$ cat src/rtl/dram_arbiter.sv
// Two-port DRAM arbiter: instruction-fetch (read-only) and data ports share one cs/we/ack DRAM.
// Define DRAM_ARB_RR_EN for round-robin arbitration; otherwise fixed priority with the D port winning ties.
module dram_arbiter #(
  parameter int ADDR_W  = 32,
  parameter int DATA_W  = 32,
  parameter int TIMEOUT = 64
) (
  input  logic              clk,
  input  logic              rst_n,
  input  logic              i_req_i,
  input  logic [ADDR_W-1:0] i_addr_i,
  output logic              i_ack_o,
  output logic              i_err_o,
  output logic [DATA_W-1:0] i_data_o,
  input  logic              d_req_i,
  input  logic              d_we_i,
  input  logic [ADDR_W-1:0] d_addr_i,
  input  logic [DATA_W-1:0] d_data_i,
  output logic              d_ack_o,
  output logic              d_err_o,
  output logic [DATA_W-1:0] d_data_o,
  output logic              mem_cs_o,
  output logic              mem_we_o,
  output logic [ADDR_W-1:0] mem_addr_o,
  output logic [DATA_W-1:0] mem_data_o,
  input  logic [DATA_W-1:0] mem_data_i,
  input  logic              mem_ack_i
);

  localparam int WDOG_W = $clog2(TIMEOUT + 1);
  localparam logic [WDOG_W-1:0] WDOG_LAST = WDOG_W'(TIMEOUT - 1);

  typedef enum logic [1:0] {S_IDLE, S_ISSUE, S_WAIT, S_RESP} state_t;

  state_t            state;
  state_t            state_nxt;
  logic [WDOG_W-1:0] wdog;
  logic              owner_d;
  logic              lat_we;
  logic              any_req;
  logic              grant_d;
  logic              got_ack;
  logic              timed_out;
  logic              cs_nxt;
  logic              we_nxt;
  logic              i_ack_nxt;
  logic              d_ack_nxt;

`ifdef DRAM_ARB_RR_EN
  // last_d remembers the previous winner; on a tie the other port gets the grant.
  logic last_d;
  assign grant_d = d_req_i & (~i_req_i | ~last_d);

  always_ff @(posedge clk or negedge rst_n) begin
    if (!rst_n) begin
      last_d <= 1'b0;
    end else if (cs_nxt) begin
      last_d <= grant_d;
    end
  end
`else
  assign grant_d = d_req_i;
`endif

  assign any_req   = i_req_i | d_req_i;
  assign got_ack   = (state == S_WAIT) & mem_ack_i;
  assign timed_out = (state == S_WAIT) & ~mem_ack_i & (wdog == WDOG_LAST);

  always_ff @(posedge clk or negedge rst_n) begin
    if (!rst_n) begin
      state <= S_IDLE;
    end else begin
      state <= state_nxt;
    end
  end

  always_comb begin
    state_nxt = state;
    case (state)
      S_IDLE:  if (any_req) state_nxt = S_ISSUE;
      S_ISSUE: state_nxt = S_WAIT;
      S_WAIT:  if (got_ack || timed_out) state_nxt = S_RESP;
      S_RESP:  state_nxt = S_IDLE;
      default: state_nxt = S_IDLE;
    endcase
  end

  // Next values of the registered strobes, so they line up with the state they belong to.
  always_comb begin
    cs_nxt    = (state == S_IDLE) && any_req;
    we_nxt    = cs_nxt && grant_d && d_we_i;
    i_ack_nxt = (got_ack || timed_out) && !owner_d;
    d_ack_nxt = (got_ack || timed_out) && owner_d;
  end

  always_ff @(posedge clk or negedge rst_n) begin
    if (!rst_n) begin
      mem_cs_o   <= 1'b0;
      mem_we_o   <= 1'b0;
      mem_addr_o <= '0;
      mem_data_o <= '0;
      owner_d    <= 1'b0;
      lat_we     <= 1'b0;
      wdog       <= '0;
      i_ack_o    <= 1'b0;
      i_err_o    <= 1'b0;
      i_data_o   <= '0;
      d_ack_o    <= 1'b0;
      d_err_o    <= 1'b0;
      d_data_o   <= '0;
    end else begin
      mem_cs_o <= cs_nxt;
      mem_we_o <= we_nxt;
      i_ack_o  <= i_ack_nxt;
      i_err_o  <= i_ack_nxt && timed_out;
      d_ack_o  <= d_ack_nxt;
      d_err_o  <= d_ack_nxt && timed_out;

      // Request fields are frozen here; later input changes cannot disturb the access.
      if (cs_nxt) begin
        owner_d    <= grant_d;
        lat_we     <= grant_d & d_we_i;
        mem_addr_o <= grant_d ? d_addr_i : i_addr_i;
        mem_data_o <= grant_d ? d_data_i : '0;
      end

      if (state == S_ISSUE) begin
        wdog <= '0;
      end else if (state == S_WAIT && !mem_ack_i) begin
        wdog <= wdog + WDOG_W'(1);
      end

      // An aborted access clears the owner's data; a completed write leaves it untouched.
      if (i_ack_nxt) begin
        if (timed_out) begin
          i_data_o <= '0;
        end else if (!lat_we) begin
          i_data_o <= mem_data_i;
        end
      end

      if (d_ack_nxt) begin
        if (timed_out) begin
          d_data_o <= '0;
        end else if (!lat_we) begin
          d_data_o <= mem_data_i;
        end
      end
    end
  end

endmodule
$ cat config.mk
export PLATFORM = asap7
export DESIGN_NAME = dram_arbiter
export DESIGN_NICKNAME = d
export VERILOG_FILES = /design/src/rtl/dram_arbiter.sv
export SDC_FILE = /design/constraint.sdc
export NUM_CORES = 1
export LEC_CHECK = 0
export BUFFER_PORTS_ARGS = -buffer_cell BUFx2_ASAP7_75t_R
export CORE_ASPECT_RATIO = 0.9
export CORE_UTILIZATION = 47
export CORNER = BC
export CTS_CLUSTER_SIZE = 10
export DETAILED_ROUTE_END_ITERATION = 7
export PLACE_DENSITY = 0.82
export SKIP_LAST_GASP = 1
export SLEW_MARGIN = 20
export SYNTH_ARGS = -nofsm -noshare
export SYNTH_HDL_FRONTEND = slang
export SYNTH_SLANG_ARGS = --single-unit
$ cat constraint.sdc
# times in ps, capacitances in fF
create_clock -name clk -period 210 [get_ports clk]
set_input_delay 21 -clock clk [delete_from_list [all_inputs] [get_ports clk]]
set_output_delay 21 -clock clk [all_outputs]
set_load 0.5 [all_outputs]
==> results of run 1 <==
==> sequential cells by signal, summed over array words and instances, names as in the netlist, 2 cells and up <==
register    count
mem_data_o     32
mem_addr_o     32
d_data_o       32
wdog            7
state           2
i_data_o       32
==> worst paths after layout <==
kind / to / start
worst max-delay path: i_data_o[25]$_DFFE_PN0P_ / wdog[0]$_DFFE_PN0P_
worst min-delay path: owner_d$_DFFE_PN0P_ / i_req_i
worst max register to register: i_data_o[25]$_DFFE_PN0P_ / wdog[0]$_DFFE_PN0P_
worst min register to register: wdog[6]$_DFFE_PN0P_ / wdog[6]$_DFFE_PN0P_
max in group asynchronous: i_data_o[15]$_DFFE_PN0P_ / rst_n
min in group asynchronous: d_data_o[29]$_DFFE_PN0P_ / rst_n
==> cell type report <==
type	instances	area (µm²)	area share [%]
sequential	145	55.0	35.2
timing repair buffer	608	46.0	29.5
multi-input combinational	309	31.5	20.2
inverter	180	7.87	5.05
tie	145	6.34	4.07
clock buffer	19	3.78	2.42
tap	100	2.92	1.87
clock inverter	13	2.64	1.69
==> synthesized netlist by cell type, drive strengths merged <==
cell | instances | area share [%]
OA31 | 1 | 0.22
AOI21 | 32 | 3.8
AND2 | 5 | 0.44
AND4 | 2 | 0.21
OAI21 | 4 | 0.47
OR2 | 4 | 0.35
OR5 | 2 | 0.24
AO21 | 68 | 6.9
OR4 | 5 | 0.53
OR3 | 5 | 0.49
AND3 | 67 | 5.9
NOR2 | 3 | 0.27
BUF | 45 | 4.6
TIEHI | 1 | 0.044
OA22 | 2 | 0.29
NAND2 | 39 | 3.5
OA211 | 33 | 3.9
INV | 180 | 8.0
DFFASRHQN | 145 | 56
AO32 | 37 | 4.4
==> stage by stage <==
step | hold WS [ps] | setup TNS (ps) | instances
after detailed placement | 35.2 | 0 | 1181
after global routing | 1.07 | -334 | 1519
after CTS | -16.9 | 0 | 1457
after floorplan | 4.10 | -474 | 824
after global placement | 35.7 | 0 | 1181
final | 3.11 | -77.1 | 1519
==> power by group <==
part	switching, W	internal, W	total, W
Combinational	0.00108	0.00127	0.00235
Sequential	0.000230	0.00165	0.00188
Clock	0.000500	0.000553	0.00105
Total	0.00181	0.00347	0.00529
==> cell families after synthesis <==
family | share of synthesized area [%]
buffers and inverters | 12.5
AOI/OAI and AO/OA | 19.9
and+or+nand+nor | 11.9
other | 0.0442
DFF | 55.6
==> worst max-delay path, delay by kind of cell (launching register included) <==
| family | cells | cell delay (ps) |
|---|---|---|
| AOI/OAI and AO/OA | 2 | 36 |
| and+or+nand+nor | 3 | 75 |
| buffers and inverters | 2 | 38 |
| DFF | 1 | 43 |
==> layer usage <==
metal  vias to the layer above  share of wire, %  track usage, %
M2                        5147                28            29.0
M4                         156                20            7.37
M6                           0                 0               0
M3                        1320                48            26.5
M7                           -                 0               0
M5                           0               4.4            3.34
M1                        3511                 -               -
==> timing repair <==
action | in CTS | in global routing
hold buffers | 244 | 56
endpoints found under the setup margin | 10 | 88
cloned | 0 | 2
endpoints found under the hold margin | 169 | 29
resized for setup | 1 | 9
pin swaps | 1 | 5
setup buffers | 0 | 4
==> impl_metrics.tcl, run 1 <==
set metrics [dict create \
    rows 50 \
    finalHoldViolations 0 \
    synthToLayoutAreaGrowth_pct 57.8 \
    start_util_pct 48.1 \
    fill_cells 747 \
    outcome "complete, but fails checks" \
    layout_commonest_cell "BUFx2" \
    htree_levels 4 \
    critical_path_class "reg -> reg" \
    failed_checks "setup timing" \
    r2r_cells 7 \
    maxSlewViolCount 0 \
    drive_gt1_share_pct 52.6 \
    drt_first_pass_iters 6 \
    dr_wl_m4_um 678 \
    drc 0 \
    wl_m2_um 925 \
    slowest_delay_ps 43 \
    critPathMaxFanout 24 \
    coreArea_um2 206 \
    ir_drop_uv 12200 \
    clk_path_buf_depth 2 \
    grt_max_degree 66 \
    routabilityCongestion 0.589 \
    finalCritPeriodShare_pct 103 \
    globalRouteTotalUtil_pct 13.4 \
    seq_area_frac_synth_pct 55.6 \
    crit_top_cell "BUFx6f" \
    portBuffers 267 \
    io_pins 268 \
    insertion_delay_ps 62 \
    first_iter_violations 283 \
    fin_skew_ps 3.45 \
    end_kind "flip-flop" \
    syn_area_per_cell_um2 0.145 \
    fin_crit_ps 215 \
    setup-violations-final 43 \
    vias 10134 \
    cts_made_buffers 17 \
    num-nets-final 1540 \
    drv_cap 0 \
    fin_area_um2 156 \
    ys.warnings.count 1 \
    p_per_area_nw_per_um2 33900 \
    whs_path_depth 5 \
    place_hpwl_um 1810 \
    slew_headroom_pct 61.4 \
    grt-ovfl-total 0 \
    cts.reportedPaths.clkPinSlew_ps 12 \
    ant_nets 0 \
    cts-root-buf "BUFx4" \
    path_cells "OR5x1 -> BUFx6f -> OA31x2 -> NOR2x1 -> BUFx6f -> AND3x1 -> AO21x2" \
    final_core_util_pct 75.9 \
    tritoncts "done" \
    die_x_um 17.3 \
    reg2reg_slack_ps -5 \
    synth.distinct_cells 26 \
    wl_m3_um 1590 \
    rsz0062_at_grt "yes" \
    ys_ff_latch 145 \
    clock-sinks 145 \
    worstMarginPinSlew_ps 123 \
    worst_slack_ps -5.49 \
    cp.required_ps 257 \
    dpl_worst_slack_ps 1.40 \
    cp-start-kind "flip-flop" \
    dieArea_um2 272 \
    grt_first_pass_wirelength_um 4670 \
    via_per_inst 6.67 \
    totalPowerFinal_w 0.00529 \
    hold_path_class "in -> reg" \
    p_leak_nw 76.6 \
    synth_cells 680 \
    final_cell_mix "BUFx2, INVx1, DFFASRHQNx1, TIEHIx1, AND3x1" \
    fmax_ghz 4.64 \
    die_h_um 15.8 \
    syn_area_um2 98.9 \
    worstPathArrival_ps 263 \
    wl_per_cell_um 2.20 \
    crit_slowest_cell "DFFASRHQNx1" \
    grt_pass1_vias 8856 \
    antenna_cells 0 \
    place_area_um2 127 \
    wl_um 3340 \
]
(Power assumes the default switching activity.)
==> run 2: changes to the inputs <==
--- a/config.mk
+++ b/config.mk
@@ -5,13 +5,13 @@
 export SDC_FILE = /design/constraint.sdc
 export NUM_CORES = 1
 export LEC_CHECK = 0
-export BUFFER_PORTS_ARGS = -buffer_cell BUFx2_ASAP7_75t_R
 export CORE_ASPECT_RATIO = 0.9
-export CORE_UTILIZATION = 47
+export CORE_UTILIZATION = 57
 export CORNER = BC
 export CTS_CLUSTER_SIZE = 10
 export DETAILED_ROUTE_END_ITERATION = 7
-export PLACE_DENSITY = 0.82
+export DONT_BUFFER_PORTS = 1
+export PLACE_DENSITY = 0.81
 export SKIP_LAST_GASP = 1
 export SLEW_MARGIN = 20
 export SYNTH_ARGS = -nofsm -noshare
==> run 2 against run 1 <==
Critical endpoint is now mem_data_o[4]$_DFFE_PN0P_. Critical path depth is 2 lower. Highest routed layer unchanged. Hold slack lost 7.0 ps. Via count decreased by 5.4%. Register-to-register slack got worse by 9 ps. Largest power group is now sequential cells. The flow finishes with violations (hold timing, setup timing). Maximum frequency shrank 3.8%. Sequential share of layout area rose by 3.1 points.
==> impl_metrics.tcl, run 2 (synthesized netlist as in run 1, its figures left out) <==
set metrics [dict create \
    fin_crit_ps 224 \
    ir_drop_uv 10400 \
    worstPathArrival_ps 271 \
    slowest_delay_ps 56 \
    grt-ovfl-total 0 \
    io_pins 268 \
    fill_cells 510 \
    grt_first_pass_wirelength_um 3850 \
    clk_path_buf_depth 2 \
    num-nets-final 1379 \
    portBuffers 0 \
    place_hpwl_um 1560 \
    globalRouteTotalUtil_pct 13.3 \
    dp_cells 894 \
    path_cells "AND2x2 -> OAI21x1 -> BUFx6f -> AO32x1 -> BUFx2" \
    critPathMaxFanout 65 \
    cp.required_ps 257 \
    maxSlewViolCount 0 \
    multiInputGateArea_um2 31.5 \
    cts-root-buf "BUFx4" \
    timing.rr.start "state[0]$_DFFE_PN0P_" \
    wl_um 3260 \
    hold_path_class "in -> reg" \
    ant_nets 0 \
    finalCritPeriodShare_pct 107 \
    final_cell_mix "BUFx2, INVx1, DFFASRHQNx1, TIEHIx1, AND3x1" \
    holdPathEnd "mem_addr_o[16]$_DFFE_PN0P_" \
    start_util_pct 58.9 \
    first_iter_violations 312 \
    seqCellArea_um2 55.0 \
    layout_commonest_cell "BUFx2" \
    antenna_cells 0 \
    rsz0062_at_grt "yes" \
    hold_ws_ps -3.89 \
    clock-sinks 145 \
    routabilityCongestion 0.601 \
    instances_no_fill 1348 \
    rows 45 \
    whs_path_depth 5 \
    wl_per_cell_um 2.42 \
    via_per_inst 7.11 \
    grt_max_degree 99 \
    final.setup.tns_ps -183 \
    worst_slack_ps -14.1 \
    fin_skew_ps 3.43 \
    drive_gt1_share_pct 46.6 \
    p_per_area_nw_per_um2 34100 \
    reg2reg_slack_ps -14 \
    grt_pass1_vias 7412 \
    crit_slowest_cell "DFFASRHQNx1" \
    drt_first_pass_iters 4 \
    synthToLayoutAreaGrowth_pct 45.0 \
    slew_headroom_pct 27.1 \
    cts_made_buffers 17 \
    rr_endpoint "mem_data_o[4]$_DFFE_PN0P_" \
    insertion_delay_ps 62 \
    htree_levels 4 \
    outcome "complete, but fails checks" \
    failed_checks "hold timing, setup timing" \
    r2r_cells 5 \
    worstMarginPinSlew_ps 233 \
    end_kind "flip-flop" \
    drc 0 \
    fmax_ghz 4.46 \
    cp-start-kind "flip-flop" \
    drv_cap 0 \
    holdCritStartpoint "i_addr_i[16]" \
    tritoncts "done" \
    critical_path_class "reg -> reg" \
    p_leak_nw 70.9 \
    finalHoldViolations 15 \
    coreArea_um2 168 \
    die_h_um 14.5 \
    cts.reportedPaths.clkPinSlew_ps 13 \
    die_x_um 15.9 \
    dieArea_um2 230 \
    vias 9583 \
    setup-violations-final 44 \
]
run 2: cell type report:
class                   count  area share, %
clock inverters             8          0.671
multi-input cells         309           22.0
tie cells                 145           4.42
well taps                  90           1.83
clock buffers              24           3.30
repair buffers            447           24.0
flip-flops and latches    145           38.3
inverters                 180           5.49
run 2: worst max-delay path by stage:
| stage | slack, ps | endpoint | startpoint |
|---|---|---|---|
| 3_5_place_dp | -5 | d_data_o[0]$_DFFE_PN0P_ | wdog[4]$_DFFE_PN0P_ |
| 6_report | -14 | mem_data_o[4]$_DFFE_PN0P_ | state[0]$_DFFE_PN0P_ |
| 2_1_floorplan | -8 | i_data_o[10]$_DFFE_PN0P_ | wdog[0]$_DFFE_PN0P_ |
| 4_1_cts | -0.1 | d_data_o[26]$_DFFE_PN0P_ | wdog[0]$_DFFE_PN0P_ |
| 3_3_place_gp | -2 | d_data_o[0]$_DFFE_PN0P_ | wdog[4]$_DFFE_PN0P_ |
| 5_1_grt | -8 | d_data_o[6]$_DFFE_PN0P_ | wdog[0]$_DFFE_PN0P_ |
run 2: worst max-delay path: cells and delay by family, from the launching register on:
family | cells | cell delay, ps
DFF | 1 | 56
AOI/OAI and AO/OA | 2 | 45
buffers and inverters | 2 | 40
and+or+nand+nor | 1 | 26
run 2: what timing repair did:
action / CTS / global route
gates cloned: 0 / 5
endpoints found under the hold margin: 286 / 74
setup buffers: 1 / 4
setup endpoints to repair: 54 / 90
hold buffers: 187 / 225
pin swaps: 1 / 3
run 2: where the power goes:
group	switching [W]	leakage [nW]	internal, W	total, W
logic	0.000974	49.4	0.000917	0.00189
clock network	0.000447	5.05	0.000651	0.00110
registers	0.000242	16.5	0.00165	0.00189
run 2: stage by stage:
stage	total power, W	setup slack (ps)	cell area (µm²)	utilization [%]
2_1_floorplan	0.00310	-8.45	105	-
3_3_place_gp	0.00326	-2.05	106	63.0
3_5_place_dp	0.00330	-5.22	106	63.0
4_1_cts	0.00457	-0.0970	126	74.8
5_1_grt	0.00498	-8.20	143	85.3
6_report	0.00488	-14.1	143	85.3
run 2: metal layers:
| layer | share of wire (%) | vias to the layer above | GRT usage, % | routed length, µm |
|---|---|---|---|---|
| M1 | - | 3189 | - | - |
| M2 | 24 | 4835 | 26.3 | 786 |
| M3 | 49 | 1356 | 26.0 | 1600 |
| M4 | 21 | 203 | 8.74 | 670 |
| M5 | 6.2 | 0 | 4.75 | 203 |
| M6 | 0 | 0 | 0 | 0 |
| M7 | 0 | - | 0 | 0 |
==> run 3: changes to the inputs <==
--- a/config.mk
+++ b/config.mk
@@ -5,13 +5,12 @@
 export SDC_FILE = /design/constraint.sdc
 export NUM_CORES = 1
 export LEC_CHECK = 0
-export CORE_ASPECT_RATIO = 0.9
-export CORE_UTILIZATION = 57
+export CORE_UTILIZATION = 45
 export CORNER = BC
 export CTS_CLUSTER_SIZE = 10
 export DETAILED_ROUTE_END_ITERATION = 7
 export DONT_BUFFER_PORTS = 1
-export PLACE_DENSITY = 0.81
+export PLACE_DENSITY = 0.67
 export SKIP_LAST_GASP = 1
 export SLEW_MARGIN = 20
 export SYNTH_ARGS = -nofsm -noshare
==> run 3 against run 2 <==
Clock power decreased by 10%. The run ends with setup timing unresolved. Power decreased by 1.6%. Critical path depth increased by 2. Count of clock-buffer cells in the layout decreased by 6. Critical endpoint is now i_data_o[23]$_DFFE_PN0P_.
==> impl_metrics.tcl, run 3 (synthesized netlist as in run 1, its figures left out) <==
set metrics [dict create \
    seqCellArea_um2 55.0 \
    dr_wl_m4_um 483 \
    clk_path_buf_depth 2 \
    io_pins 268 \
    hold_path_class "in -> reg" \
    ant_nets 0 \
    coreArea_um2 216 \
    die_x_um 16.8 \
    tritoncts "done" \
    final_core_util_pct 67.3 \
    fmax_ghz 4.69 \
    antenna_cells 0 \
    end_kind "flip-flop" \
    cts.reportedPaths.clkPinSlew_ps 13 \
    grt-ovfl-total 0 \
    outcome "complete, but fails checks" \
    p_per_area_nw_per_um2 33100 \
    critical_path_class "reg -> reg" \
    layout_commonest_cell "BUFx2" \
    cp-start-kind "flip-flop" \
    rsz0062_at_grt "yes" \
    slew_headroom_pct 28.1 \
    num-nets-final 1394 \
    finalCritPeriodShare_pct 101 \
    ir_drop_uv 10400 \
    grt_pass1_vias 7313 \
    grt_max_degree 115 \
    dieArea_um2 283 \
    dp_cells 915 \
    fin_skew_ps 4.01 \
    wl_per_cell_um 2.11 \
    fill_cells 925 \
    cp.required_ps 256 \
    drive_gt1_share_pct 47.4 \
    multiInputGateArea_um2 31.6 \
    grt_first_pass_wirelength_um 3700 \
    worst_slack_ps -3.04 \
    maxSlewViolCount 0 \
    portBuffers 0 \
    hold_ws_ps 2.94 \
    final.setup.tns_ps -44.0 \
    failed_checks "setup timing" \
    insertion_delay_ps 62 \
    first_iter_violations 302 \
    drc 0 \
    vias 9147 \
    die_h_um 16.8 \
    totalPowerFinal_w 0.00481 \
    instances_no_fill 1380 \
    setup-violations-final 30 \
    critPathMaxFanout 16 \
    p_leak_nw 72.2 \
    rows 54 \
    finalHoldViolations 0 \
    wl_m3_um 1420 \
    final_cell_mix "BUFx2, INVx1, DFFASRHQNx1, TIEHIx1, AND3x1" \
    fin_crit_ps 213 \
    drt_first_pass_iters 4 \
    start_util_pct 45.8 \
    cts_made_buffers 17 \
    routabilityCongestion 0.567 \
    reg2reg_slack_ps -3 \
    worstPathArrival_ps 259 \
    globalRouteTotalUtil_pct 10.2 \
    via_per_inst 6.63 \
    place_hpwl_um 1560 \
    synthToLayoutAreaGrowth_pct 46.9 \
    cts-root-buf "BUFx4" \
    drv_cap 0 \
    wl_m2_um 857 \
    clock-sinks 145 \
    wl_um 2920 \
    htree_levels 4 \
    worstMarginPinSlew_ps 230 \
]
[run 3: changes by cell type in the layout (fill, tap and decap cells not counted), sizes merged]
cell | before | now
BUF | 471 | 480
CKINVDC | 1 | 3
INV | 187 | 190
[run 3: what timing repair did]
item / 4_1_cts / 5_1_grt
hold buffers: 192 / 231
setup buffers: 2 / 4
setup endpoints to repair: 42 / 106
pin swaps: 2 / 24
hold endpoints to repair: 286 / 85
cloned: 2 / 4
[run 3: worst paths after layout]
check                      depth (start not counted)                         end                        from
setup / recovery                                   7    i_data_o[23]$_DFFE_PN0P_         wdog[4]$_DFFE_PN0P_
hold / removal                                     5         owner_d$_DFFE_PN0P_                     i_req_i
setup reg to reg                                   7    i_data_o[23]$_DFFE_PN0P_         wdog[4]$_DFFE_PN0P_
hold reg to reg                                    1  mem_addr_o[17]$_DFFE_PN0P_  mem_addr_o[17]$_DFFE_PN0P_
max in group asynchronous                          5    i_data_o[24]$_DFFE_PN0P_                       rst_n
min in group asynchronous                          4     d_data_o[7]$_DFFE_PN0P_                       rst_n
[run 3: cell type report]
type	instances	share of cell area (%)
inverter	180	5.43
timing repair buffer	462	24.7
tie	145	4.37
multi-input combinational	309	21.7
clock inverter	13	1.26
clock buffer	18	2.48
sequential	145	37.8
tap	108	2.17
[run 3: report_power, final]
group | switching, W | total (W) | internal [W] | leakage, nW
registers | 0.000221 | 0.00187 | 0.00165 | 16.5
clock network | 0.000464 | 0.000987 | 0.000523 | 4.37
logic | 0.000951 | 0.00195 | 0.000998 | 51.3
total | 0.00164 | 0.00481 | 0.00317 | 72.2
[run 3: layer usage]
layer,GRT usage [%],share of wire (%),up-vias
M7,0,0,-
M6,0,0,0
M5,3.39,5.4,0
M4,6.49,17,184
M3,18.8,49,990
M2,21.8,29,4755
M1,-,-,3218
[run 3: worst max-delay path, stage by stage (launching register included)]
cell	delay, ps
DFFASRHQNx1	42
OR5x1	39
BUFx3	18
OA31x2	25
NOR2x2	17
BUFx12f	17
AND3x1	19
AO21x2	12
[run 3: stage by stage]
stage | cell area (µm²) | worst slack, ps
floorplan | 105 | -8.45
global placement | 107 | 2.18
detailed placement | 107 | 0.718
CTS | 127 | -1.17
global route | 145 | -8.81
finish | 145 | -3.04
